<file path="config.mk">
export PLATFORM = asap7
export DESIGN_NAME = alu_seq_top
export DESIGN_NICKNAME = d
export VERILOG_FILES = /design/src/rtl/alu_seq_pkg.sv /design/src/rtl/alu_seq_btn_debounce.sv /design/src/rtl/alu_seq_top.sv
export SDC_FILE = /design/constraint.sdc
export NUM_CORES = 1
export LEC_CHECK = 0
export BUFFER_PORTS_ARGS = -buffer_cell BUFx2_ASAP7_75t_R
export CORE_ASPECT_RATIO = 0.7
export CORE_MARGIN = 3
export CORE_UTILIZATION = 40
export CORNER = TC
export CTS_CLUSTER_DIAMETER = 5
export DETAILED_ROUTE_END_ITERATION = 7
export GPL_ROUTABILITY_DRIVEN = 0
export RECOVER_POWER = 25
export SYNTH_ARGS = -nofsm -noshare
export SYNTH_HDL_FRONTEND = slang
export SYNTH_SLANG_ARGS = --single-unit
</file>
<file path="constraint.sdc">
# times in ps, capacitances in fF
create_clock -name i_clk -period 610 [get_ports i_clk]
set_clock_uncertainty 15 [all_clocks]
set_input_delay 122 -clock i_clk [delete_from_list [all_inputs] [get_ports i_clk]]
set_output_delay 122 -clock i_clk [all_outputs]
set_load 2 [all_outputs]
</file>
<file path="src/rtl/alu_seq_pkg.sv">
// Shared encodings for the single-button sequenced ALU: FSM states, MIPS funct
// opcodes and bit positions inside the {N,Z,C,V} flag vector.
package alu_seq_pkg;

    typedef enum logic [1:0] {
        S_A   = 2'b00,
        S_B   = 2'b01,
        S_OP  = 2'b10,
        S_RES = 2'b11
    } state_t;

    localparam logic [5:0] OP_ADD = 6'b100000;
    localparam logic [5:0] OP_SUB = 6'b100010;
    localparam logic [5:0] OP_AND = 6'b100100;
    localparam logic [5:0] OP_OR  = 6'b100101;
    localparam logic [5:0] OP_XOR = 6'b100110;
    localparam logic [5:0] OP_NOR = 6'b100111;
    localparam logic [5:0] OP_SRL = 6'b000010;
    localparam logic [5:0] OP_SRA = 6'b000011;

    localparam int FLAG_N = 3;
    localparam int FLAG_Z = 2;
    localparam int FLAG_C = 1;
    localparam int FLAG_V = 0;

endpackage

</file>
<file path="src/rtl/alu_seq_btn_debounce.sv">
// Button conditioner: 2-FF synchroniser, stability counter and a single-cycle
// pulse on each accepted press.
module btn_debounce #(
    parameter int DEBOUNCE_CYCLES = 1000000
) (
    input  logic i_clk,
    input  logic i_rst_n,
    input  logic i_btn,
    output logic o_pulse
);
    localparam int CNT_W = (DEBOUNCE_CYCLES > 1) ? $clog2(DEBOUNCE_CYCLES) : 1;
    localparam logic [CNT_W-1:0] CNT_MAX = CNT_W'(DEBOUNCE_CYCLES - 1);

    logic             sync1_reg;
    logic             sync2_reg;
    logic             level_reg;
    logic             level_d_reg;
    logic [CNT_W-1:0] cnt_reg;

    // The counter only runs while the synchronised input disagrees with the
    // accepted level, so any bounce back to the old level restarts it.
    always_ff @(posedge i_clk or negedge i_rst_n) begin
        if (!i_rst_n) begin
            sync1_reg   <= 1'b0;
            sync2_reg   <= 1'b0;
            level_reg   <= 1'b0;
            level_d_reg <= 1'b0;
            cnt_reg     <= '0;
        end else begin
            sync1_reg   <= i_btn;
            sync2_reg   <= sync1_reg;
            level_d_reg <= level_reg;
            if (sync2_reg == level_reg) begin
                cnt_reg <= '0;
            end else if (cnt_reg == CNT_MAX) begin
                level_reg <= sync2_reg;
                cnt_reg   <= '0;
            end else begin
                cnt_reg <= cnt_reg + 1'b1;
            end
        end
    end

    assign o_pulse = level_reg & ~level_d_reg;

endmodule

</file>
<file path="src/rtl/alu_seq_top.sv">
// Sequenced ALU front end: one "next" button walks through A, B and opcode
// capture from the switches, then holds a registered result with NZCV flags.
module alu_seq_top
    import alu_seq_pkg::*;
#(
    parameter int DATA_WIDTH      = 8,
    parameter int OP_WIDTH        = 6,
    parameter int DEBOUNCE_CYCLES = 1000000
) (
    input  logic                  i_clk,
    input  logic                  i_rst_n,
    input  logic [DATA_WIDTH-1:0] i_sw,
    input  logic                  i_btn_next,
    input  logic                  i_btn_clr,
    output logic [DATA_WIDTH-1:0] o_led,
    output logic [3:0]            o_flags,
    output logic                  o_err,
    output logic [1:0]            o_state
);
    localparam int SH_W = $clog2(DATA_WIDTH);

    logic next_pulse;
    logic clr_pulse;

    btn_debounce #(.DEBOUNCE_CYCLES(DEBOUNCE_CYCLES)) u_db_next (
        .i_clk   (i_clk),
        .i_rst_n (i_rst_n),
        .i_btn   (i_btn_next),
        .o_pulse (next_pulse)
    );

    btn_debounce #(.DEBOUNCE_CYCLES(DEBOUNCE_CYCLES)) u_db_clr (
        .i_clk   (i_clk),
        .i_rst_n (i_rst_n),
        .i_btn   (i_btn_clr),
        .o_pulse (clr_pulse)
    );

    state_t                state_reg, state_next;
    logic [DATA_WIDTH-1:0] a_reg, b_reg, led_reg;
    logic [OP_WIDTH-1:0]   op_reg;
    logic [3:0]            flags_reg;
    logic                  err_reg;
    logic                  load_a, load_b, load_res;

    // Clear has priority so a simultaneous next pulse is simply dropped.
    always_comb begin
        state_next = state_reg;
        load_a     = 1'b0;
        load_b     = 1'b0;
        load_res   = 1'b0;
        if (clr_pulse) begin
            state_next = S_A;
        end else if (next_pulse) begin
            case (state_reg)
                S_A:     begin load_a   = 1'b1; state_next = S_B;   end
                S_B:     begin load_b   = 1'b1; state_next = S_OP;  end
                S_OP:    begin load_res = 1'b1; state_next = S_RES; end
                default: state_next = S_A;
            endcase
        end
    end

    logic [OP_WIDTH-1:0]   op_sel;
    logic [DATA_WIDTH:0]   sum_ext, diff_ext;
    logic [SH_W-1:0]       sh_amt;
    logic [DATA_WIDTH-1:0] alu_res;
    logic                  alu_c, alu_v, alu_err;

    // The opcode is taken live from the switches on the capture edge.
    always_comb begin
        op_sel   = (state_reg == S_OP) ? i_sw[OP_WIDTH-1:0] : op_reg;
        sum_ext  = {1'b0, a_reg} + {1'b0, b_reg};
        diff_ext = {1'b0, a_reg} - {1'b0, b_reg};
        sh_amt   = b_reg[SH_W-1:0];
        alu_res  = '0;
        alu_c    = 1'b0;
        alu_v    = 1'b0;
        alu_err  = 1'b0;
        case (op_sel)
            OP_WIDTH'(OP_ADD): begin
                alu_res = sum_ext[DATA_WIDTH-1:0];
                alu_c   = sum_ext[DATA_WIDTH];
                alu_v   = (a_reg[DATA_WIDTH-1] == b_reg[DATA_WIDTH-1]) &&
                          (alu_res[DATA_WIDTH-1] != a_reg[DATA_WIDTH-1]);
            end
            OP_WIDTH'(OP_SUB): begin
                alu_res = diff_ext[DATA_WIDTH-1:0];
                alu_c   = diff_ext[DATA_WIDTH];
                alu_v   = (a_reg[DATA_WIDTH-1] != b_reg[DATA_WIDTH-1]) &&
                          (alu_res[DATA_WIDTH-1] != a_reg[DATA_WIDTH-1]);
            end
            OP_WIDTH'(OP_AND): alu_res = a_reg & b_reg;
            OP_WIDTH'(OP_OR):  alu_res = a_reg | b_reg;
            OP_WIDTH'(OP_XOR): alu_res = a_reg ^ b_reg;
            OP_WIDTH'(OP_NOR): alu_res = ~(a_reg | b_reg);
            OP_WIDTH'(OP_SRL): alu_res = a_reg >> sh_amt;
            OP_WIDTH'(OP_SRA): alu_res = DATA_WIDTH'($signed(a_reg) >>> sh_amt);
            default:           alu_err = 1'b1;
        endcase
    end

    always_ff @(posedge i_clk or negedge i_rst_n) begin
        if (!i_rst_n) begin
            state_reg <= S_A;
            a_reg     <= '0;
            b_reg     <= '0;
            op_reg    <= '0;
            led_reg   <= '0;
            flags_reg <= '0;
            err_reg   <= 1'b0;
        end else begin
            state_reg <= state_next;
            if (clr_pulse) begin
                a_reg     <= '0;
                b_reg     <= '0;
                op_reg    <= '0;
                led_reg   <= '0;
                flags_reg <= '0;
                err_reg   <= 1'b0;
            end else begin
                if (load_a) a_reg <= i_sw;
                if (load_b) b_reg <= i_sw;
                if (load_res) begin
                    op_reg  <= i_sw[OP_WIDTH-1:0];
                    led_reg <= alu_res;
                    err_reg <= alu_err;
                    flags_reg[FLAG_N] <= !alu_err && alu_res[DATA_WIDTH-1];
                    flags_reg[FLAG_Z] <= !alu_err && (alu_res == '0);
                    flags_reg[FLAG_C] <= alu_c;
                    flags_reg[FLAG_V] <= alu_v;
                end
            end
        end
    end

    assign o_led   = led_reg;
    assign o_flags = flags_reg;
    assign o_err   = err_reg;
    assign o_state = state_reg;

endmodule

</file>
[Yosys cells after proc, flatten, opt, wreduce, memory -nomap -nowiden]
Index checks and enable logic that the tools add are counted.
Word-level totals
  register bits after elaboration: 85
  input bits: 12
  output and inout port bits: 15
Operators by class
  reductions and logical operators: 13
  muxes and demuxes: 33
  add/subtract/negate cells: 4
  bitwise operators: 10
  shift operators: 2
  eq/ne operators: 18
Operators with widths (number)
  20-bit two-way mux: 4
  8-bit case mux with 8 select lines: 1
  8-bit two-way mux: 6
  20-bit by 1-bit adder with 20-bit output (second input constant): 2
  20-bit equality test (second input constant): 2
  6-bit equality test (second input constant): 6
  6-bit two-way mux: 3
  6-bit by 2-bit equality test with 1-bit output (second input constant): 2
  1-bit two-way mux: 12
  8-bit by 8-bit adder with 9-bit output: 1
  8-bit by 8-bit subtractor with 9-bit output: 1
  8-bit bitwise AND: 1
  8-bit logical NOT: 1
  4-bit two-way mux: 2
  8-bit NOT: 1
  8-bit OR: 1
  2-bit nonzero test: 4
  8-bit OR reduction: 1
  8-bit by 3-bit >> shifter with 8-bit output: 1
  8-bit by 3-bit >>> shifter with 8-bit output: 1
  8-bit XOR: 1
  2-bit case mux with 3 select lines: 1
  1-bit logical AND: 4
  2-bit two-way mux: 2
  9 further kinds: 19

[Depth between registers and ports, before layout]
Gate-level depths: netlist (run 1).
  depth in word-level cells: 8
  gate-level depth with buffers: 16
  depth with buffers taken out: 14

[Modules after synthesis]
A second synthesis (run 1) with hierarchy kept.
Unflattened totals
  cells, all modules: 651
  area, all modules: 88.617 um^2
By module, submodules not included
  alu_seq_top: cells each 427, instances 1, sequential area each 13.647 um^2, area each 52.750 um^2
  btn_debounce: cells each 112, instances 2, sequential area each 9.098 um^2, area each 17.933 um^2

[Least setup slack after synthesis (run 1)]
No wires, ideal clock.
  path kind: register to register
  start: register b_reg[0]
  end: register flags_reg[2], in the netlist o_flags[2]
  arrival: 476.7 ps
  path slack: 91.1 ps
  setup time: 27.2 ps
  cell stages (with the launch flop): 17
  buffers on the path: 2
  cells stage by stage: DFFASRHQNx1 -> BUFx2 -> BUFx2 -> OR2x2 -> INVx1 -> FAx1 -> INVx1 -> FAx1 -> MAJx2 -> MAJx2 -> MAJx2 -> MAJx2 -> INVx1 -> AO221x1 -> AO221x1 -> OR5x1 -> OAI22x1
On the way
  longest elaborated chain between the ends: 7
  elaborated cells on any way between the ends: 13
  those cells by class: add/sub: 2; shift: 2; mux: 3; bitwise: 4; reduce/logical: 2
RTL lines
  start: declaration: line alu_seq_top.sv:40  | logic [DATA_WIDTH-1:0] a_reg, b_reg, led_reg;
  start signal: assignment: line alu_seq_top.sv:123  | if (load_b) b_reg <= i_sw;
  branches (longest 2 deep; another with 8-bit by 8-bit subtractor with 9-bit output)
  8-bit case mux with 8 select lines (*): line alu_seq_top.sv:80  | case (op_sel)
  8-bit logical NOT (*): line alu_seq_top.sv:129  | flags_reg[FLAG_Z] <= !alu_err && (alu_res == '0);
  1-bit logical AND (*): line alu_seq_top.sv:129
  4-bit two-way mux (*): line alu_seq_top.sv:124  | if (load_res) begin
  4-bit two-way mux (*): line alu_seq_top.sv:114  | if (clr_pulse) begin
  end signal: indexed assignment: line alu_seq_top.sv:129
  end signal: indexed assignment: line alu_seq_top.sv:130  | flags_reg[FLAG_C] <= alu_c;
  end signal: indexed assignment: line alu_seq_top.sv:131  | flags_reg[FLAG_V] <= alu_v;
  end: declaration: line alu_seq_top.sv:42  | logic [3:0] flags_reg;
Mark *: on every way between the ends. The select of a mux whose other input is x is not followed.
A chain may end at the register's enable or synchronous reset.

[Final worst setup path (run 1)]
  start: register a_reg[1]
  end: register flags_reg[2], in the netlist o_flags[2]
On the way
  longest elaborated chain between the ends: 7
  elaborated cells on any way between the ends: 13
  those cells by class: add/sub: 2; shift: 2; mux: 3; bitwise: 4; reduce/logical: 2
RTL lines
  start: declaration: line alu_seq_top.sv:40
  start signal: assignment: line alu_seq_top.sv:122  | if (load_a) a_reg <= i_sw;
  branches (longest 2 deep; another with 8-bit by 8-bit subtractor with 9-bit output)
  8-bit case mux with 8 select lines (*): line alu_seq_top.sv:80
  8-bit logical NOT (*): line alu_seq_top.sv:129
  1-bit logical AND (*): line alu_seq_top.sv:129
  4-bit two-way mux (*): line alu_seq_top.sv:124
  4-bit two-way mux (*): line alu_seq_top.sv:114
Marked as above.

==> qor.txt, run 1 <==
Inserted Diodes: 0
Syn avg cell area: 0.1368 µm²
Max-slew violation count: 0
Fraction of registers with async set/reset: 100.0%
Final WL: 1840 µm
Non-filler cells, final: 784
Routed len/inst: 2.347 µm
Std cell rows: 43
Ports: 27
Mapped Cells: 598
Most frequent cells in the layout: DFFASRHQNx1, TIEHIx1, INVx1
HP Class: reg -> reg
CP arrival: 541 ps
Cts hold-fix bufs: 0
Period utilization: 83.62%
Clock Path Buffers: 2
Total CTS buffers: 9
Die Span Y: 17.97 µm
Fillers: 981
# setup viols final: 0
Setup Buffers After CTS: 0
Overall power: 212.5 µW
Post-route minimum period: 510.1 ps
Antenna Violating Nets Remaining: 0
Slowest stage cell, crit path: DFFASRHQNx1
Maximum fanout along the worst path: 6
Hold_ws: 30.97 ps
DRC: 0
Post-DP HPWL: 1419 µm
Power per cell area: 2363 mW/mm²
Synth cell types: 39
Final Util: 45.39%
Critical path startpoint category: flop
Slew headroom: 31.98%
CTS tree: built
Synthesized flop and latch total: 84
Crit. End Element: flop
Post-Syn Area: 81.82 µm²
Clock Latency Late Sink: 66 ps
Sequential area share after synthesis: 38.92%
Max Cap Violations: 0
Die footprint: 414.9 µm²
Top FF cell, synth: DFFASRHQNx1
Clk sinks: 84
Crit path required time: 641 ps
Crit Path Class: reg -> reg
Hold Fails Final Rpt: 0
Vias in the first global route: 5168
Setup TNS: 0 ps
Static leakage: 0.07626 µW
Via-per-instance ratio: 7.795
Core Footprint: 198.1 µm²
IR Drop Worst-Case VDD: 1.383 mV
Layout cell share with drive strength beyond 1: 30.09%
Largest stage delay on the critical path: 83 ps
CP cell instances: INVx1 > FAx1 > INVx1 > FAx1 > MAJx2 > MAJx2 > MAJx2 > MAJx2 > INVx1 > AO221x1 > AO221x1 > OR5x1 > OAI22x1
Gr usage total: 5.243%
RSZ-0062 raised after global routing: no
Clk root buf: BUFx4
Largest net degree at the start of global routing: 45
Dpl cells: 768
PortBufs: 26
Area Overhead vs Synth: 9.890%
Layout Nets: 707
Tightest Pin Transition: 217.7 ps
Number of H-tree levels: 3
Die W: 23.09 µm
Fmax achieved: 1961 MHz
Resized cells post-CTS: 0
Global-route wire length before repair: 2827 µm
DR pass1 iterations: 4
Initial Util: 41.30%
Worst-path clk slew: 26 ps
Cell mode on critical path: MAJx2
Status: completed
Total number of vias: 6111
Yosys warns: 1
Grt ovf: 0
DRT iter0 DRCs: 146
==> cell families after synthesis <==
kind of cell	after synthesis	synth area share, %
AND/OR/NAND/NOR	219	24.36
AO/OA/AOI/OAI	149	21.81
buffers and inverters	102	6.753
flip-flops	84	38.92
XOR/XNOR	29	5.684
adder cells (fa/ha/maj)	14	2.423
other	1	0.05346
==> final cells by class <==
| class | count | area (µm²) | area share (%) |
|---|---|---|---|
| flip-flops and latches | 84 | 31.84 | 35.41 |
| repair buffers | 36 | 2.770 | 3.081 |
| inverters | 67 | 2.960 | 3.292 |
| tie cells | 84 | 3.674 | 4.086 |
| clock buffers | 12 | 1.371 | 1.524 |
| clock inverters | 4 | 0.3791 | 0.4216 |
| well taps | 86 | 2.508 | 2.789 |
| multi-input cells | 411 | 44.41 | 49.39 |
==> worst max-delay path: cells and delay by family (launching register included) <==
kind	cells	cell delay, ps
AND/OR/NAND/NOR	1	42
adder cells (fa/ha/maj)	6	193
AO/OA/AOI/OAI	3	80
buffers and inverters	3	76
flip-flops	1	83
==> cells in the mapped netlist, types with 2 or more instances <==
| cell type | count | area, µm² |
|---|---|---|
| AO32x1 | 3 | 0.3499 |
| NAND2x1 | 58 | 5.074 |
| XOR2x2 | 14 | 2.245 |
| AND4x1 | 11 | 1.123 |
| OR3x1 | 34 | 2.974 |
| BUFx2 | 34 | 2.479 |
| INVx1 | 65 | 2.843 |
| INVx2 | 2 | 0.1166 |
| MAJx2 | 12 | 1.575 |
| OR2x2 | 20 | 1.750 |
| NOR3x1 | 2 | 0.3208 |
| OR4x1 | 11 | 1.123 |
| AO221x1 | 10 | 1.458 |
| OA21x2 | 19 | 1.939 |
| FAx1 | 2 | 0.4082 |
| AND2x2 | 24 | 2.100 |
| OAI21x1 | 8 | 0.9331 |
| AND3x1 | 40 | 3.499 |
| OA22x2 | 2 | 0.2916 |
| NOR2x1 | 10 | 0.8748 |
| AO21x1 | 28 | 2.449 |
| OR5x1 | 6 | 0.6998 |
| OA222x2 | 6 | 1.050 |
| OA211x2 | 40 | 4.666 |
| AOI21x1 | 2 | 0.2333 |
| XNOR2x2 | 15 | 2.406 |
| AO22x1 | 18 | 2.362 |
| DFFASRHQNx1 | 84 | 31.84 |
| AND5x1 | 2 | 0.2333 |
| OAI22x1 | 7 | 1.021 |
==> per-stage QoR <==
step	area (µm²)	setup WS, ps
floorplan	85.45	91.12
global placement	88.17	111.4
detailed placement	88.17	104.7
CTS	89.91	101.8
global route	89.91	82.03
finish	89.91	99.94
==> report_power, final <==
group          internal [µW]  leakage, µW  switching [µW]
Clock                   44.1      0.00215            57.8
Combinational           3.60       0.0618            10.6
Sequential              94.9       0.0124            1.47
==> path summary, 6_finish.rpt <==
kind | start | to | slack (ps) | cells after the start
worst min register to register | u_db_next.sync1_reg | u_db_next.sync2_reg | 31 | 1
min in group asynchronous | i_rst_n | u_db_clr.cnt_reg[5] | 73 | 1
worst min-delay path | u_db_next.sync1_reg | u_db_next.sync2_reg | 31 | 1
max in group asynchronous | i_rst_n | u_db_clr.cnt_reg[19] | 379 | 2
worst max register to register | a_reg[1] | o_flags[2] | 100 | 13
worst max-delay path | a_reg[1] | o_flags[2] | 100 | 13
==> routing by layer <==
metal | track usage, % | routed length (µm)
M2 | 13.78 | 797
M3 | 8.034 | 732
M4 | 3.201 | 289
M5 | 0.8392 | 19
M6 | 0 | 0
M7 | 0 | 0
(Power assumes the default switching activity.)
==> run 2, diff against run 1 <==
==> constraint.sdc (replaced) <==
# times in ps, capacitances in fF
create_clock -name i_clk -period 425 [get_ports i_clk]
set_clock_uncertainty 15 [all_clocks]
set_input_delay 85 -clock i_clk [delete_from_list [all_inputs] [get_ports i_clk]]
set_output_delay 85 -clock i_clk [all_outputs]
set_load 2 [all_outputs]
==> run 2 against run 1 <==
Net effect:
- the run now ends with setup timing unresolved
- routed wire length grew 4.6%
- clock-buffer cell count shrank 2
- power increased by 41%
- sequential power increased by 42%
- worst setup slack lost 140 ps
- combinational power is 79% higher
- maximum frequency rose by 9.5%
- flip-flop and latch count unchanged
- critical path depth down 3
- critical endpoint unchanged
==> qor.txt, run 2 (synthesized netlist as in run 1, its figures left out) <==
Via-per-instance ratio: 7.431
Slack of the critical path: -40.71 ps
Number of H-tree levels: 3
Grt ovf: 0
Die Span Y: 17.97 µm
Clk root buf: BUFx4
Final WL: 1925 µm
DRC: 0
Critical path startpoint category: flop
Period utilization: 109.6%
Crit. End Element: flop
Total CTS buffers: 9
Layout cell share with drive strength beyond 1: 38.22%
Total number of vias: 6472
Status: complete, but fails checks
R2R depth: 10
Setup TNS: -87.75 ps
DRT iter0 DRCs: 204
Clock Path Buffers: 2
Slew headroom: 52.31%
HP Class: in -> reg
Tightest Pin Transition: 152.6 ps
Gr usage total: 5.478%
Ports: 27
Hold Fails Final Rpt: 0
Fmax achieved: 2147 MHz
Vias in the first global route: 5551
Worst-path clk slew: 26 ps
M4 WL: 281 µm
Die W: 23.09 µm
Most frequent cells in the layout: BUFx3, DFFASRHQNx1, TIEHIx1
Post-route minimum period: 465.7 ps
IR Drop Worst-Case VDD: 2.062 mV
Max-slew violation count: 0
Static leakage: 0.09433 µW
Clk sinks: 84
Layout Nets: 795
Inserted Diodes: 0
Post-DP HPWL: 1509 µm
RSZ-0062 raised after global routing: yes
Initial Util: 41.30%
Commonest non-fill, non-tap cell in the layout: BUFx3
Wl on M2: 847 µm
Antenna Violating Nets Remaining: 0
Global-route wire length before repair: 2962 µm
Violated checks: setup timing
WL M3: 771 µm
PortBufs: 26
Non-filler cells, final: 871
Crit path required time: 456 ps
Max Cap Violations: 0
Crit Path Class: reg -> reg
CP arrival: 497 ps
Maximum fanout along the worst path: 29
WHS Path Cells: 2
CTS tree: built
Std cell rows: 43
Routed len/inst: 2.210 µm
Dpl cells: 852
DR pass1 iterations: 4
Clock Latency Late Sink: 67 ps
Core Footprint: 198.1 µm²
Largest net degree at the start of global routing: 34
Area Overhead vs Synth: 19.69%
Power per cell area: 3059 mW/mm²
Die footprint: 414.9 µm²
# setup viols final: 4
-- run 2: cell count changes in the layout (fill, tap and decap cells not counted) --
| cell | delta |
|---|---|
| BUFx3 | +76 |
| INVx2 | +1 |
| AO22x1 | -1 |
| INVx1 | -2 |
| BUFx10 | -1 |
| OR2x6 | +1 |
| OR2x2 | -1 |
| AO22x2 | +1 |
| BUFx4f | +1 |
| BUFx2 | +3 |
| INVx3 | +2 |
| BUFx6f | +7 |
-- run 2: cell type report --
type | instances | area, µm²
Fill cell | 1057 | 100.2
Clock buffer | 10 | 1.094
Clock inverter | 5 | 0.4520
Timing Repair Buffer | 124 | 10.85
Sequential cell | 84 | 31.84
Inverter | 67 | 3.003
Tap cell | 86 | 2.508
Multi-Input combinational cell | 411 | 44.51
Tie cell | 84 | 3.674
-- run 2: final timing paths --
kind | from | to | slack, ps
setup / recovery | b_reg[1] | o_flags[2] | -41
hold / removal | i_btn_next | u_db_next.sync1_reg | 18
setup reg to reg | b_reg[1] | o_flags[2] | -41
hold reg to reg | u_db_clr.sync1_reg | u_db_clr.sync2_reg | 31
max in group asynchronous | i_rst_n | b_reg[2] | 236
min in group asynchronous | i_rst_n | u_db_next.cnt_reg[12] | 20
-- run 2: power by group --
group / internal, µW / switching (µW)
logic: 8.36 / 17.2
clock network: 52.3 / 84.6
registers: 136 / 1.01
total: 197 / 103
-- run 2: what timing repair did --
item	4_1_cts	5_1_grt
endpoints found under the hold margin	2	0
hold buffers	2	0
gates cloned	0	0
setup endpoints to repair	4	6
setup buffers	2	3
resized for setup	3	4
pin swaps	5	5
-- run 2: per-layer routing --
metal	vias up	global-route usage, %	share of wire [%]
M3	446	8.835	40
M5	2	0.8006	1.2
M4	24	2.522	15
M2	3602	14.70	44
M6	0	0	0.052
M7	-	0	0
M1	2398	-	-
-- run 2: worst max-delay path, stage by stage (launching register included) --
cell         delay, ps
DFFASRHQNx1         62
BUFx3               48
NAND2x1             21
OA211x2             40
OR3x1               33
OA211x2             38
AO221x1             31
OR4x1               44
OR4x1               40
OR5x1               50
OAI22x1             16
-- run 2: per-stage QoR --
stage          hold WS [ps]  cell area [µm²]  util (%)  setup WS (ps)  power, µW
3_3_place_gp          31.99            95.99     48.45         -38.75      167.0
3_5_place_dp          32.45            95.99     48.45         -43.69      167.3
6_report              17.70            97.93     49.43         -40.71      299.6
5_1_grt               11.95            97.93     49.43         -49.10      310.8
2_1_floorplan         31.63            85.67         -         -76.21      154.8
4_1_cts               15.06            97.88     49.40         -35.70      302.8
